===== src/rtl/orion_types.sv =====
// Shared core types: bus widths, arbiter source IDs and the default in-flight limit.
package orion_types;
  localparam int ADDRW = 32;
  localparam int XLEN  = 32;
  localparam int MASKW = XLEN / 8;

  localparam int MEM_ARB_MAX_OUTST = 2;

  typedef enum logic {
    ARB_SRC_IMEM = 1'b0,
    ARB_SRC_DMEM = 1'b1
  } arb_src_e;
endpackage


===== src/rtl/mem_arbiter_if.sv =====
// Fetch, data and memory request/response channels around mem_arbiter.
// slave = the arbiter's view; master = the core/memory environment.
interface mem_arbiter_if;
  import orion_types::*;

  logic             imem_req_valid_i;
  logic [ADDRW-1:0] imem_req_addr_i;
  logic             imem_req_ready_o;
  logic             imem_rsp_valid_o;
  logic [XLEN-1:0]  imem_rsp_rdata_o;

  logic             dmem_req_valid_i;
  logic [ADDRW-1:0] dmem_req_addr_i;
  logic [MASKW-1:0] dmem_req_mask_i;
  logic [XLEN-1:0]  dmem_req_wdata_i;
  logic             dmem_req_we_i;
  logic             dmem_req_ready_o;
  logic             dmem_rsp_valid_o;
  logic [XLEN-1:0]  dmem_rsp_rdata_o;

  logic             mem_req_valid_o;
  logic             mem_req_ready_i;
  logic [ADDRW-1:0] mem_req_addr_o;
  logic [MASKW-1:0] mem_req_mask_o;
  logic [XLEN-1:0]  mem_req_wdata_o;
  logic             mem_req_we_o;
  logic             mem_rsp_valid_i;
  logic [XLEN-1:0]  mem_rsp_rdata_i;

  modport slave (
    input  imem_req_valid_i, imem_req_addr_i,
    output imem_req_ready_o, imem_rsp_valid_o, imem_rsp_rdata_o,
    input  dmem_req_valid_i, dmem_req_addr_i, dmem_req_mask_i, dmem_req_wdata_i, dmem_req_we_i,
    output dmem_req_ready_o, dmem_rsp_valid_o, dmem_rsp_rdata_o,
    output mem_req_valid_o, mem_req_addr_o, mem_req_mask_o, mem_req_wdata_o, mem_req_we_o,
    input  mem_req_ready_i, mem_rsp_valid_i, mem_rsp_rdata_i
  );

  modport master (
    output imem_req_valid_i, imem_req_addr_i,
    input  imem_req_ready_o, imem_rsp_valid_o, imem_rsp_rdata_o,
    output dmem_req_valid_i, dmem_req_addr_i, dmem_req_mask_i, dmem_req_wdata_i, dmem_req_we_i,
    input  dmem_req_ready_o, dmem_rsp_valid_o, dmem_rsp_rdata_o,
    input  mem_req_valid_o, mem_req_addr_o, mem_req_mask_o, mem_req_wdata_o, mem_req_we_o,
    output mem_req_ready_i, mem_rsp_valid_i, mem_rsp_rdata_i
  );
endinterface


===== src/rtl/arb_id_fifo.sv =====
// In-order FIFO of 1-bit source IDs; pointers wrap at DEPTH so any depth >= 1 works.
module arb_id_fifo #(
  parameter int DEPTH = 2,
  parameter int CW    = $clog2(DEPTH + 1)
) (
  input  logic          clk,
  input  logic          rst,
  input  logic          push,
  input  logic          din,
  input  logic          pop,
  output logic          head,
  output logic          full,
  output logic          empty,
  output logic [CW-1:0] count
);
  localparam int PW = (DEPTH > 1) ? $clog2(DEPTH) : 1;

  logic [DEPTH-1:0] mem_q;
  logic [PW-1:0]    wr_ptr_q, rd_ptr_q;
  logic [CW-1:0]    cnt_q;
  logic             do_push, do_pop;

  function automatic logic [PW-1:0] ptr_inc(input logic [PW-1:0] p);
    return (p == PW'(DEPTH - 1)) ? '0 : p + 1'b1;
  endfunction

  assign full    = (cnt_q == CW'(DEPTH));
  assign empty   = (cnt_q == '0);
  assign count   = cnt_q;
  assign head    = mem_q[rd_ptr_q];
  assign do_push = push && !full;
  assign do_pop  = pop && !empty;

  always_ff @(posedge clk or posedge rst) begin
    if (rst) begin
      mem_q    <= '0;
      wr_ptr_q <= '0;
      rd_ptr_q <= '0;
      cnt_q    <= '0;
    end else begin
      if (do_push) begin
        mem_q[wr_ptr_q] <= din;
        wr_ptr_q        <= ptr_inc(wr_ptr_q);
      end
      if (do_pop) rd_ptr_q <= ptr_inc(rd_ptr_q);
      cnt_q <= cnt_q + CW'(do_push) - CW'(do_pop);
    end
  end
endmodule


===== src/rtl/mem_arbiter.sv =====
// Shares one memory port between fetch and data requesters with in-order response routing.
// Define ORION_ARB_RR_EN for round-robin ties; otherwise DMEM wins ties.
module mem_arbiter
  import orion_types::*;
#(
  parameter int MAX_OUTST = MEM_ARB_MAX_OUTST
) (
  input logic           clk_i,
  input logic           rst_i,
  mem_arbiter_if.slave  bus
);
  localparam int CW = $clog2(MAX_OUTST + 1);

  arb_src_e      sel, tie_src, lock_src_q, head_src;
  logic          lock_q, can_issue, req_valid, handshake, rsp_pop;
  logic          head, fifo_full, fifo_empty;
  logic [CW-1:0] cnt_q;

`ifdef ORION_ARB_RR_EN
  arb_src_e last_q;

  always_ff @(posedge clk_i or posedge rst_i) begin
    if (rst_i)          last_q <= ARB_SRC_IMEM;
    else if (handshake) last_q <= sel;
  end

  assign tie_src = (last_q == ARB_SRC_IMEM) ? ARB_SRC_DMEM : ARB_SRC_IMEM;
`else
  assign tie_src = ARB_SRC_DMEM;
`endif

  // A stalled request keeps its source so the memory-side payload never changes under valid.
  always_comb begin
    sel = ARB_SRC_IMEM;
    if (lock_q)
      sel = lock_src_q;
    else if (bus.dmem_req_valid_i && bus.imem_req_valid_i)
      sel = tie_src;
    else if (bus.dmem_req_valid_i)
      sel = ARB_SRC_DMEM;
  end

  // Gate on the registered count only: no combinational response-to-ready path.
  assign can_issue = !rst_i && (cnt_q < CW'(MAX_OUTST));
  assign req_valid = (sel == ARB_SRC_DMEM) ? bus.dmem_req_valid_i : bus.imem_req_valid_i;
  assign handshake = bus.mem_req_valid_o && bus.mem_req_ready_i;

  assign bus.mem_req_valid_o  = can_issue && req_valid;
  assign bus.imem_req_ready_o = can_issue && (sel == ARB_SRC_IMEM) && bus.mem_req_ready_i;
  assign bus.dmem_req_ready_o = can_issue && (sel == ARB_SRC_DMEM) && bus.mem_req_ready_i;

  always_comb begin
    bus.mem_req_addr_o  = bus.imem_req_addr_i;
    bus.mem_req_mask_o  = '1;
    bus.mem_req_wdata_o = '0;
    bus.mem_req_we_o    = 1'b0;
    if (sel == ARB_SRC_DMEM) begin
      bus.mem_req_addr_o  = bus.dmem_req_addr_i;
      bus.mem_req_mask_o  = bus.dmem_req_mask_i;
      bus.mem_req_wdata_o = bus.dmem_req_wdata_i;
      bus.mem_req_we_o    = bus.dmem_req_we_i;
    end
  end

  always_ff @(posedge clk_i or posedge rst_i) begin
    if (rst_i) begin
      lock_q     <= 1'b0;
      lock_src_q <= ARB_SRC_IMEM;
    end else if (handshake) begin
      lock_q <= 1'b0;
    end else if (bus.mem_req_valid_o) begin
      lock_q     <= 1'b1;
      lock_src_q <= sel;
    end
  end

  arb_id_fifo #(.DEPTH(MAX_OUTST), .CW(CW)) u_id_fifo (
    .clk   (clk_i),
    .rst   (rst_i),
    .push  (handshake),
    .din   (sel == ARB_SRC_DMEM),
    .pop   (rsp_pop),
    .head  (head),
    .full  (fifo_full),
    .empty (fifo_empty),
    .count (cnt_q)
  );

  // Responses with nothing in flight are dropped rather than routed.
  assign rsp_pop  = bus.mem_rsp_valid_i && !fifo_empty;
  assign head_src = head ? ARB_SRC_DMEM : ARB_SRC_IMEM;

  assign bus.imem_rsp_valid_o = !rst_i && rsp_pop && (head_src == ARB_SRC_IMEM);
  assign bus.dmem_rsp_valid_o = !rst_i && rsp_pop && (head_src == ARB_SRC_DMEM);
  assign bus.imem_rsp_rdata_o = bus.mem_rsp_rdata_i;
  assign bus.dmem_rsp_rdata_o = bus.mem_rsp_rdata_i;

`ifndef SYNTHESIS
  always @(posedge clk_i) begin
    if (!rst_i && bus.mem_rsp_valid_i) begin
      assert (!fifo_empty)
        else $warning("mem_arbiter: memory response with no request in flight");
    end
    if (!rst_i && handshake) begin
      assert (!fifo_full)
        else $error("mem_arbiter: issue with in-flight tracking full");
    end
  end
`endif
endmodule


===== src/flat_wrapper.sv =====
// flat-port wrapper written by rule: the top's interface ports become plain ports
module mem_arbiter_flat import orion_types::*;
#(
  parameter int MAX_OUTST = MEM_ARB_MAX_OUTST
)
  (clk_i, rst_i, bus_imem_req_valid_i, bus_imem_req_addr_i, bus_imem_req_ready_o, bus_imem_rsp_valid_o, bus_imem_rsp_rdata_o, bus_dmem_req_valid_i, bus_dmem_req_addr_i, bus_dmem_req_mask_i, bus_dmem_req_wdata_i, bus_dmem_req_we_i, bus_dmem_req_ready_o, bus_dmem_rsp_valid_o, bus_dmem_rsp_rdata_o, bus_mem_req_valid_o, bus_mem_req_addr_o, bus_mem_req_mask_o, bus_mem_req_wdata_o, bus_mem_req_we_o, bus_mem_req_ready_i, bus_mem_rsp_valid_i, bus_mem_rsp_rdata_i);
  mem_arbiter_if bus_i ();
  input logic clk_i;
  input logic rst_i;
  input wire logic [$bits(bus_i.imem_req_valid_i)-1:0] bus_imem_req_valid_i;
  input wire logic [$bits(bus_i.imem_req_addr_i)-1:0] bus_imem_req_addr_i;
  output wire logic [$bits(bus_i.imem_req_ready_o)-1:0] bus_imem_req_ready_o;
  output wire logic [$bits(bus_i.imem_rsp_valid_o)-1:0] bus_imem_rsp_valid_o;
  output wire logic [$bits(bus_i.imem_rsp_rdata_o)-1:0] bus_imem_rsp_rdata_o;
  input wire logic [$bits(bus_i.dmem_req_valid_i)-1:0] bus_dmem_req_valid_i;
  input wire logic [$bits(bus_i.dmem_req_addr_i)-1:0] bus_dmem_req_addr_i;
  input wire logic [$bits(bus_i.dmem_req_mask_i)-1:0] bus_dmem_req_mask_i;
  input wire logic [$bits(bus_i.dmem_req_wdata_i)-1:0] bus_dmem_req_wdata_i;
  input wire logic [$bits(bus_i.dmem_req_we_i)-1:0] bus_dmem_req_we_i;
  output wire logic [$bits(bus_i.dmem_req_ready_o)-1:0] bus_dmem_req_ready_o;
  output wire logic [$bits(bus_i.dmem_rsp_valid_o)-1:0] bus_dmem_rsp_valid_o;
  output wire logic [$bits(bus_i.dmem_rsp_rdata_o)-1:0] bus_dmem_rsp_rdata_o;
  output wire logic [$bits(bus_i.mem_req_valid_o)-1:0] bus_mem_req_valid_o;
  output wire logic [$bits(bus_i.mem_req_addr_o)-1:0] bus_mem_req_addr_o;
  output wire logic [$bits(bus_i.mem_req_mask_o)-1:0] bus_mem_req_mask_o;
  output wire logic [$bits(bus_i.mem_req_wdata_o)-1:0] bus_mem_req_wdata_o;
  output wire logic [$bits(bus_i.mem_req_we_o)-1:0] bus_mem_req_we_o;
  input wire logic [$bits(bus_i.mem_req_ready_i)-1:0] bus_mem_req_ready_i;
  input wire logic [$bits(bus_i.mem_rsp_valid_i)-1:0] bus_mem_rsp_valid_i;
  input wire logic [$bits(bus_i.mem_rsp_rdata_i)-1:0] bus_mem_rsp_rdata_i;
  assign bus_i.imem_req_valid_i = bus_imem_req_valid_i;
  assign bus_i.imem_req_addr_i = bus_imem_req_addr_i;
  assign bus_imem_req_ready_o = bus_i.imem_req_ready_o;
  assign bus_imem_rsp_valid_o = bus_i.imem_rsp_valid_o;
  assign bus_imem_rsp_rdata_o = bus_i.imem_rsp_rdata_o;
  assign bus_i.dmem_req_valid_i = bus_dmem_req_valid_i;
  assign bus_i.dmem_req_addr_i = bus_dmem_req_addr_i;
  assign bus_i.dmem_req_mask_i = bus_dmem_req_mask_i;
  assign bus_i.dmem_req_wdata_i = bus_dmem_req_wdata_i;
  assign bus_i.dmem_req_we_i = bus_dmem_req_we_i;
  assign bus_dmem_req_ready_o = bus_i.dmem_req_ready_o;
  assign bus_dmem_rsp_valid_o = bus_i.dmem_rsp_valid_o;
  assign bus_dmem_rsp_rdata_o = bus_i.dmem_rsp_rdata_o;
  assign bus_mem_req_valid_o = bus_i.mem_req_valid_o;
  assign bus_mem_req_addr_o = bus_i.mem_req_addr_o;
  assign bus_mem_req_mask_o = bus_i.mem_req_mask_o;
  assign bus_mem_req_wdata_o = bus_i.mem_req_wdata_o;
  assign bus_mem_req_we_o = bus_i.mem_req_we_o;
  assign bus_i.mem_req_ready_i = bus_mem_req_ready_i;
  assign bus_i.mem_rsp_valid_i = bus_mem_rsp_valid_i;
  assign bus_i.mem_rsp_rdata_i = bus_mem_rsp_rdata_i;
  mem_arbiter #(.MAX_OUTST(MAX_OUTST)) u_core (.clk_i(clk_i), .rst_i(rst_i), .bus(bus_i));
endmodule

===== config.mk =====
export PLATFORM = asap7
export DESIGN_NAME = mem_arbiter_flat
export DESIGN_NICKNAME = d
export VERILOG_FILES = /design/src/rtl/orion_types.sv /design/src/rtl/mem_arbiter_if.sv /design/src/rtl/arb_id_fifo.sv /design/src/rtl/mem_arbiter.sv /design/src/flat_wrapper.sv
export SDC_FILE = /design/constraint.sdc
export NUM_CORES = 1
export LEC_CHECK = 0
export BUFFER_PORTS_ARGS = -buffer_cell BUFx3_ASAP7_75t_R
export CAP_MARGIN = 20
export CORE_AREA = 0.5 0.5 9.1 9.3
export CORNER = BC
export CTS_CLUSTER_DIAMETER = 15
export DETAILED_ROUTE_END_ITERATION = 6
export DIE_AREA = 0 0 9.6 9.8
export PLACE_DENSITY_LB_ADDON = 0.05
export SLEW_MARGIN = 30
export SYNTH_ARGS = -nofsm -noshare
export SYNTH_HDL_FRONTEND = slang
export SYNTH_SLANG_ARGS = --single-unit

===== constraint.sdc =====
# times in ps, capacitances in fF
create_clock -name clk_i -period 390 [get_ports clk_i]
set_input_delay 0 -clock clk_i [delete_from_list [all_inputs] [get_ports clk_i]]
set_output_delay 0 -clock clk_i [all_outputs]
set_load 0.5 [all_outputs]

# After elaboration in Yosys (flattened, before gate mapping)
# Cells that the tools add are included.
[totals]
register_bits = 8
inputBits = 139
output_inout_bits = 138
[op_classes]
add_sub_neg = 4
n_lt_le_gt_ge = 4
n_eq_ne = 1
mux = 18
n_bitwise = 3
reduce_logical = 21
[op_table]
columns = ["cell", "count"]
rows = [
  ["32-bit two-way mux", 2],
  ["1-bit logical AND", 15],
  ["1-bit two-way mux", 13],
  ["1-bit by 2-bit less-than comparator with 1-bit output (second input constant)", 2],
  ["4-bit two-way mux", 1],
  ["1-bit logical NOT", 3],
  ["1-bit inverter", 3],
  ["1-bit adder (second input constant)", 2],
  ["2-bit by 1-bit adder with 2-bit output", 1],
  ["2-bit bitwise mux", 1],
  ["2-bit == test (second input constant)", 1],
  ["2-bit logical NOT", 1],
  ["2-bit less-than comparator (second input constant)", 1],
  ["2-bit AND reduction", 1],
  ["2-bit nonzero test", 1],
  ["2-bit by 1-bit subtractor with 2-bit output", 1],
  ["1-bit demux with 1-bit select", 1],
  ["1-bit >= comparator (second input constant)", 1],
]

# Longest topological paths before layout
# Gate-level depths: netlist of the first run.
[depth]
word_depth = 9
ltp_mapped = 6
mapped_depth_nobuf = 4

# Cells and area by module
# Synthesis of the first run repeated with hierarchy kept, for this count alone.
[hier_totals]
hier_cells = 250
hier_area_um2 = 23.649
[modules_own_cells]
columns = ["mod", "n_inst", "cells_each", "area_per_inst_um2"]
rows = [
  ["mem_arbiter", 1, 211, 18.531],
  ["arb_id_fifo", 1, 39, 5.118],
]

# Worst setup path after synthesis of the first run
# No wires, ideal clock.
[synth_timing]
path_kind = "register -> register"
start = "register u_core.lock_src_q"
end = "register u_core.u_id_fifo.wr_ptr_q"
setup_time_ps = 15.4
arrival_time_ps = 139.5
required_time_ps = 374.6
setup_slack_ps = 235.2
path_stages_with_launch = 5
synth_period_minus_slack_ps = 154.8
path_cell_list = "DFFASRHQNx1 > INVx1 > AO211x2 > AND4x2 > XNOR2x1"
[synth_between]
elab_chain_len = 5
[synth_lines]
columns = ["element", "line_no", "source"]
rows = [
  ["start: declaration", "mem_arbiter.sv:14", "arb_src_e sel, tie_src, lock_src_q, head_src;"],
  ["start signal: assignment", "mem_arbiter.sv:73", "lock_src_q <= sel;"],
  ["1-bit two-way mux", "mem_arbiter.sv:35", "if (lock_q)"],
  ["1-bit two-way mux", "mem_arbiter.sv:45", "assign req_valid = (sel == ARB_SRC_DMEM) ? bus.dmem_req_valid_i : bus.imem_req_valid_i;"],
  ["1-bit logical AND", "mem_arbiter.sv:48", "assign bus.mem_req_valid_o = can_issue && req_valid;"],
  ["1-bit logical AND", "mem_arbiter.sv:46", "assign handshake = bus.mem_req_valid_o && bus.mem_req_ready_i;"],
  ["1-bit logical AND", "arb_id_fifo.sv:31", "assign do_push = push && !full;"],
  ["end signal: assignment", "arb_id_fifo.sv:43", "wr_ptr_q <= ptr_inc(wr_ptr_q);"],
  ["end: declaration", "arb_id_fifo.sv:19", "logic [PW-1:0] wr_ptr_q, rd_ptr_q;"],
]
# No other way between the ends.
# A chain may end at the register's enable or synchronous reset.

# Final worst setup path of the first run
[layout_timing]
start = "register u_core.lock_q"
end = "output bus_mem_req_addr_o[8]"
[layout_between]
elab_chain_len = 2
[layout_lines]
columns = ["element", "line_no", "source"]
rows = [
  ["start: declaration", "mem_arbiter.sv:15", "logic lock_q, can_issue, req_valid, handshake, rsp_pop;"],
  ["start signal: assignment", "mem_arbiter.sv:67", "lock_q <= 1'b0;"],
  ["start signal: assignment", "mem_arbiter.sv:70", "lock_q <= 1'b0;"],
  ["start signal: assignment", "mem_arbiter.sv:72", "lock_q <= 1'b1;"],
  ["1-bit two-way mux", "mem_arbiter.sv:35", ""],
  ["32-bit two-way mux", "mem_arbiter.sv:57", "if (sel == ARB_SRC_DMEM) begin"],
  ["end: declaration", "flat_wrapper.sv:24", "output wire logic [$bits(bus_i.mem_req_addr_o)-1:0] bus_mem_req_addr_o;"],
]
# No other way between the ends.

==> results.cfg, run 1 <==
[sta]
rsz0062_at_grt = false
post-route-min-period_ps = 291
fmax_mhz = 3440
fin_crit_sh = 0.746
maxSlewViolCount = 0
worstMarginPinSlew_ps = 135
setup_tns_ps = 0
fin_skew_ps = 1.16
holdWs_ps = 0.0142
setup_viol = 0
relSlewSlack = 0.579
finalHoldViolations = 0

[finish]
fin_util = 0.480
regArea_um2 = 3.03
layout.nets = 495
multi_input_area_um2 = 13.3
fillCellCount = 431
finalNonFillerCells = 418
syn_to_final_growth_pct = 54.9
antenna_cells = 0
drive_gt1_frac = 0.619

[logic_synthesis]
ys_seq_area_frac = 0.133
netlist_top_cells_count = 74 x BUFx2, 68 x AND3x1, 31 x AO21x1
postSynthAreaPerCell_um2 = 0.0959
yosysWarnings = 1
yosys.area.top_type_share = 0.261
async_reset_ff_frac = 1.00
synth_flop_cell = DFFASRHQNx1
yosysMostFrequentCell = BUFx2
synthCells = 238
ys_types = 25
synth.cell_area_um2 = 22.8
synth_seq_cells = 8
yosys.area.top_type = AND3x1
yosys-top-cells-area = AND3x1 26%, BUFx2 24%, DFFASRHQNx1 13%, AO21x1 12%, AO21x2 3.6%

[clock_tree]
htreeDepth = 1
clk_latency_ps = 27
post_cts_resize_count = 0
numCtsBuffers = 3
cts_setup_buffers = 0
clk_pin_slew_ps = 11
root_buffer = BUFx2
cts_tree = done
cts.path.max_buffers = 2
ctsHoldBuffers = 6
clock-sinks = 8

[setup_path]
cp-end-kind = output port
r2r_setup_slack_ps = 224
crit_arrival_ps = 291
path_max_fanout = 67
critPathKind = flop to output port
r2r_end = u_core.u_id_fifo.mem_q[1]
required_ps = 390
r2r_cells = 3
slowest_delay_ps = 79
cp_cell_sequence = OR2x6, NAND2x2, AO21x2, BUFx3
worstReg2RegStart = u_core.lock_q
setup.worst_path.start_class = flop
cp_slowest_cell = NAND2x2

[worst_hold_path]
hold_end = bus_imem_rsp_rdata_o[3]
holdPathStages = 0
min_from = bus_mem_rsp_rdata_i[3]
hold_class = input port to output port

[floorplanning]
die_y_um = 9.80
rows = 32
die_x_um = 9.60
io_pins = 277
core_area_um2 = 73.7
dieArea_um2 = 94.1
start_util = 0.310

[drt]
avgViaCountPerCell = 5.94
routed_wl_um = 790
post_drt_wl_per_cell_um = 1.89
firstDrtPassIters = 2
drtIter0Drc = 114
vias = 2482
drcViolationCount = 0
detail-route-antenna-nets = 0

[power_and_ir_drop]
finalPower_mw = 0.550
p_per_area_nw_per_um2 = 15500
p_leak_nw = 23.7
peakVddDrop_mv = 3.52

[global_routing]
grtUsageTotal = 0.0956
grt_pass1_wl_um = 1140
grt_max_degree = 68
grt-ovfl-total = 0
grt_pass1_vias = 2371

[outcome]
status = finished, final reports clean

[place]
gp_congestion = 0.538
io_buffers = 180
placed_cells = 409
hpwl_um = 662

[run]
cap_violations = 0
==> through the flow <==
stage | cell area, µm² | setup slack (ps)
finish | 35.4 | 99.1
CTS | 35.4 | 146
floorplan | 23.1 | 235
global placement | 34.7 | 180
global route | 35.4 | 116
detailed placement | 34.7 | 177
==> layout by cell type, fill, tap and decap left out <==
| cell | synthesis | routed |
|---|---|---|
| NOR2x1 | 3 | 3 |
| OR2x2 | 5 | 5 |
| NAND2x1 | 1 | 1 |
| NAND2x2 | 2 | 2 |
| AO211x2 | 1 | 1 |
| INVx1 | 6 | 6 |
| XNOR2x1 | 1 | 1 |
| XNOR2x2 | 1 | 1 |
| AO21x2 | 8 | 8 |
| AOI21x1 | 4 | 4 |
| BUFx3 | 5 | 181 |
| DFFASRHQNx1 | 8 | 8 |
| AND4x1 | 1 | 1 |
| OR2x6 | 1 | 1 |
| AND5x1 | 2 | 2 |
| AND3x1 | 68 | 68 |
| AO21x1 | 31 | 31 |
| NOR3x1 | 1 | 1 |
| TIEHIx1 | 1 | 8 |
| AND2x2 | 8 | 8 |
| XOR2x1 | 1 | 1 |
| INVx2 | 2 | 2 |
| BUFx2 | 74 | 9 |
| AND4x2 | 1 | 1 |
==> registers in the layout (all words and copies together) (netlist names) <==
signal                     count
u_core.lock_q                  1
u_core.lock_src_q              1
u_core.u_id_fifo.count         2
u_core.u_id_fifo.mem_q         2
u_core.u_id_fifo.rd_ptr_q      1
u_core.u_id_fifo.wr_ptr_q      1
==> kinds of logic (layout without fill, tap and decap cells) <==
family / Yosys count / count (layout) / share of synthesized area
flip-flops: 8 / 8 / 0.133
AND/OR/NAND/NOR: 93 / 93 / 0.373
AO/OA/AOI/OAI: 44 / 44 / 0.185
other: 1 / 8 / 0.00192
XOR/XNOR: 3 / 3 / 0.0223
buffers and inverters: 89 / 198 / 0.285
==> routing by layer <==
layer / GRT usage / vias to the layer above / wire length (µm)
M4: 0.0852 / 195 / 181
M5: 0.0660 / 13 / 106
M2: 0.176 / 1069 / 218
M1: - / 970 / -
M3: 0.153 / 235 / 282
M7: 0 / - / 0
M6: 0.00225 / 0 / 0
==> worst max-delay path: cells and delay by family, from the launching register on <==
family                 cells  cell delay, ps
AOI/OAI and AO/OA          1              29
buffers and inverters      1              12
DFF                        1              60
and+or+nand+nor            2             116
==> final cells by class <==
class | count | share of cell area
tie | 8 | 0.00989
tap | 64 | 0.0528
sequential | 8 | 0.0857
timing repair buffer | 187 | 0.460
clock buffer | 3 | 0.00618
multi-input combinational | 140 | 0.375
inverter | 8 | 0.0107
==> where the power goes <==
part | internal, mW | total [mW] | switching [mW]
registers | 0.0481 | 0.0613 | 0.0132
logic | 0.293 | 0.468 | 0.175
clock network | 0.0103 | 0.0202 | 0.00987
==> worst max path at each step <==
stage | startpoint | end | slack, ps
finish | u_core.lock_q | bus_mem_req_addr_o[8] | 99
global route | u_core.lock_q | bus_mem_req_addr_o[2] | 116
CTS | u_core.lock_q | bus_mem_req_addr_o[1] | 146
detailed placement | u_core.lock_q | bus_mem_req_addr_o[0] | 177
global placement | u_core.lock_q | bus_mem_req_addr_o[1] | 180
floorplan | u_core.lock_src_q | u_core.u_id_fifo.wr_ptr_q | 235
Power figures use the tool's default switching activity.
==> inputs of run 2 (changes only) <==
Settings changed: CORE_AREA 0.5 0.5 9.1 9.3 to not set, CORE_MARGIN set to 0.5, CORE_UTILIZATION set to 32, DIE_AREA 0 0 9.6 9.8 to not set.
Clock period 390 ps to 300 ps, I/O delays scaled along.
==> run 2 against run 1 <==
  * Sequential share of layout area unchanged
  * Cell area unchanged
  * Total power up 30%
  * Clock skew up 0.23 ps
  * Largest cell class unchanged
  * Cell count down 0.48%
  * Clock power up 30%
  * Non-clock buffer count unchanged
  * Critical path type unchanged
  * Routed wire length up 5.7%
==> results.cfg, run 2 (synthesis results as in run 1) <==
[setup_path]
cp_cell_sequence = NAND2x2, NAND2x2, AO21x2, BUFx3
required_ps = 300
cp_slowest_cell = DFFASRHQNx1
cpLargestDelayFamily = simple AND/OR/NAND/NOR gates
crit_arrival_ps = 248
slowest_delay_ps = 59
crit_path_frequent_cell = NAND2x2
cp-end-kind = output port
setup.worst_path.start_class = flop
critPathKind = flop to output port
worst-path-buf-inv = 1
path_max_fanout = 38

[global_routing]
grt_pass1_vias = 2330
grt-ovfl-total = 0
grt_pass1_wl_um = 1180
grtUsageTotal = 0.107
grt_max_degree = 68

[clock_tree]
clock-sinks = 8
clk_latency_ps = 27
clk_pin_slew_ps = 10
cts_tree = done
cts.path.max_buffers = 2
ctsHoldBuffers = 6
root_buffer = BUFx2
post_cts_resize_count = 0
numCtsBuffers = 3
htreeDepth = 1
cts_setup_buffers = 0

[drt]
m2Wirelength_um = 225
post_drt_wl_per_cell_um = 2.01
avgViaCountPerCell = 6.07
vias = 2525
drcViolationCount = 0
firstDrtPassIters = 4
routed_wl_um = 835
drtIter0Drc = 56
m3WireLength_um = 295
detail-route-antenna-nets = 0
m4_length_um = 140

[finish]
fillCellCount = 414
syn_to_final_growth_pct = 54.9
final_cell_area_um2 = 35.4
final_cell_mix = 180 x BUFx3, 68 x AND3x1, 31 x AO21x1
drive_gt1_frac = 0.619
layout_commonest_cell = BUFx3
antenna_cells = 0
layout.nets = 495

[sta]
fin_skew_ps = 1.39
fmax_mhz = 4040
setup_tns_ps = 0
rsz0062_at_grt = false
maxSlewViolCount = 0
holdWs_ps = 0.0135
worstMarginPinSlew_ps = 110
finalHoldViolations = 0
relSlewSlack = 0.655
fin_crit_sh = 0.825
post-route-min-period_ps = 247
setup_viol = 0

[outcome]
status = finished, final reports clean

[power_and_ir_drop]
pwr-share-clk = 0.037
p_int_mw = 0.455
finalPower_mw = 0.714
peakVddDrop_mv = 5.17
seqPwrFrac = 0.112
combPwrFrac = 0.851
p_per_area_nw_per_um2 = 20200
switching_share = 0.362
p_sw_mw = 0.258
p_leak_nw = 23.8

[place]
io_buffers = 180
postPlaceCellArea_um2 = 34.7
gp_congestion = 0.534
hpwl_um = 695

[floorplanning]
die_x_um = 9.45
core_area_um2 = 70.1
start_util = 0.326
dieArea_um2 = 89.2
io_pins = 277
rows = 31
die_y_um = 9.45

[run]
cap_violations = 0

[worst_hold_path]
hold_class = input port to output port
## run 2: per-stage QoR
stage / utilization / worst slack, ps / std cells
global route: 0.505 / 39.7 / 416
detailed placement: 0.496 / 87.3 / 407
finish: 0.505 / 52.5 / 416
CTS: 0.505 / 56.3 / 416
floorplan: - / 145 / 245
global placement: 0.496 / 89.9 / 407
## run 2: cell type report
cell class,instances,area (µm²),share of cell area
clock buffers,3,0.219,0.00618
repair buffers,187,16.3,0.462
multi-input cells,140,13.3,0.375
flip-flops and latches,8,3.03,0.0857
well taps,62,1.81,0.0511
tie cells,8,0.350,0.00989
inverters,8,0.379,0.0107
## run 2: power by group through the flow
stage / sequential (mW) / clock (mW) / combinational (mW)
6_report: 0.0802 / 0.0262 / 0.607
5_1_grt: 0.0812 / 0.0289 / 0.635
4_1_cts: 0.0801 / 0.0270 / 0.610
3_5_place_dp: 0.0811 / 0 / 0.605
3_3_place_gp: 0.0806 / 0 / 0.605
2_1_floorplan: 0.0788 / 0 / 0.386
## run 2: final timing paths
kind	startpoint	end	slack, ps	cells past startpoint
worst max register to register	u_core.lock_q	u_core.u_id_fifo.mem_q[1]	127	3
max in group asynchronous	rst_i	u_core.lock_q	283	4
worst min register to register	u_core.u_id_fifo.wr_ptr_q	u_core.u_id_fifo.wr_ptr_q	42	1
min in group asynchronous	rst_i	u_core.u_id_fifo.count[1]	2	4
worst min-delay path	bus_mem_rsp_rdata_i[23]	bus_imem_rsp_rdata_o[23]	0.01	0
worst max-delay path	u_core.lock_q	bus_mem_req_addr_o[4]	53	4
## run 2: layer usage
| layer | global-route usage | share of wire |
|---|---|---|
| M2 | 0.182 | 0.27 |
| M3 | 0.175 | 0.35 |
| M4 | 0.0649 | 0.17 |
| M5 | 0.101 | 0.18 |
| M6 | 0.0279 | 0.023 |
| M7 | 0 | 0 |
==> inputs of run 3 (changes only) <==
Clock period 300 ps to 255 ps, I/O delays scaled along.
==> run 3 against run 2 <==
  * Clock power is 23% higher
  * Flip-flop and latch count stayed put
  * Cell area is 0.70% higher
  * Global-route usage hardly changed
  * Count of clock-buffer cells in the layout stayed put
  * First-iteration DRC count is 41% higher
  * Worst setup slack worse by 22 ps
==> results.cfg, run 3 (synthesis results as in run 1) <==
[outcome]
status = finished, final reports clean

[setup_path]
path_max_fanout = 35
cp_slowest_cell = DFFASRHQNx1
worst-path-buf-inv = 2
cp_cell_sequence = OR2x6, BUFx3, AND3x1, AO21x2, BUFx3
critPathKind = flop to output port
crit_path_frequent_cell = BUFx3
cpLargestDelayFamily = simple AND/OR/NAND/NOR gates
setup.worst_path.start_class = flop
r2r_setup_slack_ps = 73
r2r_cells = 4
cp-end-kind = output port
required_ps = 255
r2r_end = u_core.u_id_fifo.mem_q[0]
crit_arrival_ps = 225
slowest_delay_ps = 60
worstReg2RegStart = u_core.lock_q

[drt]
m2Wirelength_um = 229
m4_length_um = 134
vias = 2548
routed_wl_um = 831
drtIter0Drc = 79
detail-route-antenna-nets = 0
m3WireLength_um = 296
avgViaCountPerCell = 6.08
firstDrtPassIters = 3
drcViolationCount = 0
post_drt_wl_per_cell_um = 1.98

[sta]
relSlewSlack = 0.677
finalHoldViolations = 0
fin_crit_sh = 0.881
fmax_mhz = 4450
setup_viol = 0
worstMarginPinSlew_ps = 103
maxSlewViolCount = 0
post-route-min-period_ps = 225
setup_tns_ps = 0
holdWs_ps = 0.0136
rsz0062_at_grt = false
fin_skew_ps = 1.48

[power_and_ir_drop]
p_leak_nw = 24.1
p_per_area_nw_per_um2 = 23700
peakVddDrop_mv = 4.87

[clock_tree]
root_buffer = BUFx2
clk_pin_slew_ps = 12
clk_latency_ps = 28
cts_tree = done
clock-sinks = 8
htreeDepth = 1
numCtsBuffers = 3
cts.path.max_buffers = 2

[finish]
antenna_cells = 0
layout_commonest_cell = BUFx3
fillCellCount = 407
syn_to_final_growth_pct = 56.0
layout.nets = 498
final_cell_mix = 182 x BUFx3, 68 x AND3x1, 31 x AO21x1
drive_gt1_frac = 0.622
final_cell_area_um2 = 35.6

[global_routing]
grtUsageTotal = 0.107
grt-ovfl-total = 0
grt_pass1_vias = 2372
grt_pass1_wl_um = 1190
grt_max_degree = 38

[floorplanning]
rows = 31
start_util = 0.326
dieArea_um2 = 89.2
io_pins = 277
die_y_um = 9.45
die_x_um = 9.45
core_area_um2 = 70.1

[worst_hold_path]
hold_class = input port to output port
min_from = bus_mem_rsp_rdata_i[23]
hold_end = bus_imem_rsp_rdata_o[23]
holdPathStages = 0

[place]
postPlaceCellArea_um2 = 34.9
io_buffers = 180
gp_congestion = 0.534
hpwl_um = 697

[run]
cap_violations = 0
[run 3: changes by cell type in the layout (fill, tap and decap cells not counted), sizes merged]
cell / before / now
BUF: 190 / 193
[run 3: layout make-up]
| type | instances | area (µm²) | share of cell area |
|---|---|---|---|
| Timing Repair Buffer | 190 | 16.6 | 0.465 |
| Multi-Input combinational cell | 140 | 13.3 | 0.372 |
| Tap cell | 62 | 1.81 | 0.0508 |
| Clock buffer | 3 | 0.219 | 0.00614 |
| Inverter | 8 | 0.379 | 0.0106 |
| Tie cell | 8 | 0.350 | 0.00982 |
| Sequential cell | 8 | 3.03 | 0.0851 |
[run 3: layer usage]
| metal | part of all wire | vias to the layer above | GRT usage |
|---|---|---|---|
| M1 | - | 974 | - |
| M2 | 0.28 | 1133 | 0.183 |
| M3 | 0.36 | 234 | 0.176 |
| M4 | 0.16 | 171 | 0.0594 |
| M5 | 0.18 | 36 | 0.102 |
| M6 | 0.023 | 0 | 0.0279 |
| M7 | 0 | - | 0 |
[run 3: per-stage QoR]
stage | setup WS (ps) | std cells | total power [mW] | util
finish | 30.3 | 419 | 0.843 | 0.508
global route | 21.2 | 419 | 0.877 | 0.508
detailed placement | 62.5 | 409 | 0.810 | 0.498
global placement | 64.4 | 409 | 0.810 | 0.498
floorplan | 100 | 245 | 0.546 | -
CTS | 30.9 | 419 | 0.848 | 0.508
[run 3: repair_timing]
item / 4_1_cts / 5_1_grt
resized for setup: 0 / 0
setup buffers: 0 / 0
hold endpoints to repair: 12 / 0
hold buffers: 7 / 0
[run 3: how the worst max path moves through the flow]
stage | cells after the start | endpoint | from | slack [ps]
detailed placement | 4 | bus_mem_req_addr_o[0] | u_core.lock_q | 62
CTS | 4 | bus_mem_req_addr_o[0] | u_core.lock_q | 31
floorplan | 4 | u_core.u_id_fifo.wr_ptr_q | u_core.lock_src_q | 100
global route | 4 | bus_mem_req_addr_o[1] | u_core.lock_q | 21
finish | 5 | bus_mem_req_addr_o[8] | u_core.lock_q | 30
global placement | 4 | bus_mem_req_addr_o[8] | u_core.lock_q | 64
[run 3: report_power, final]
part	switching [mW]	internal [mW]
sequential	0.0201	0.0736
clock	0.0165	0.0158
combinational	0.270	0.447
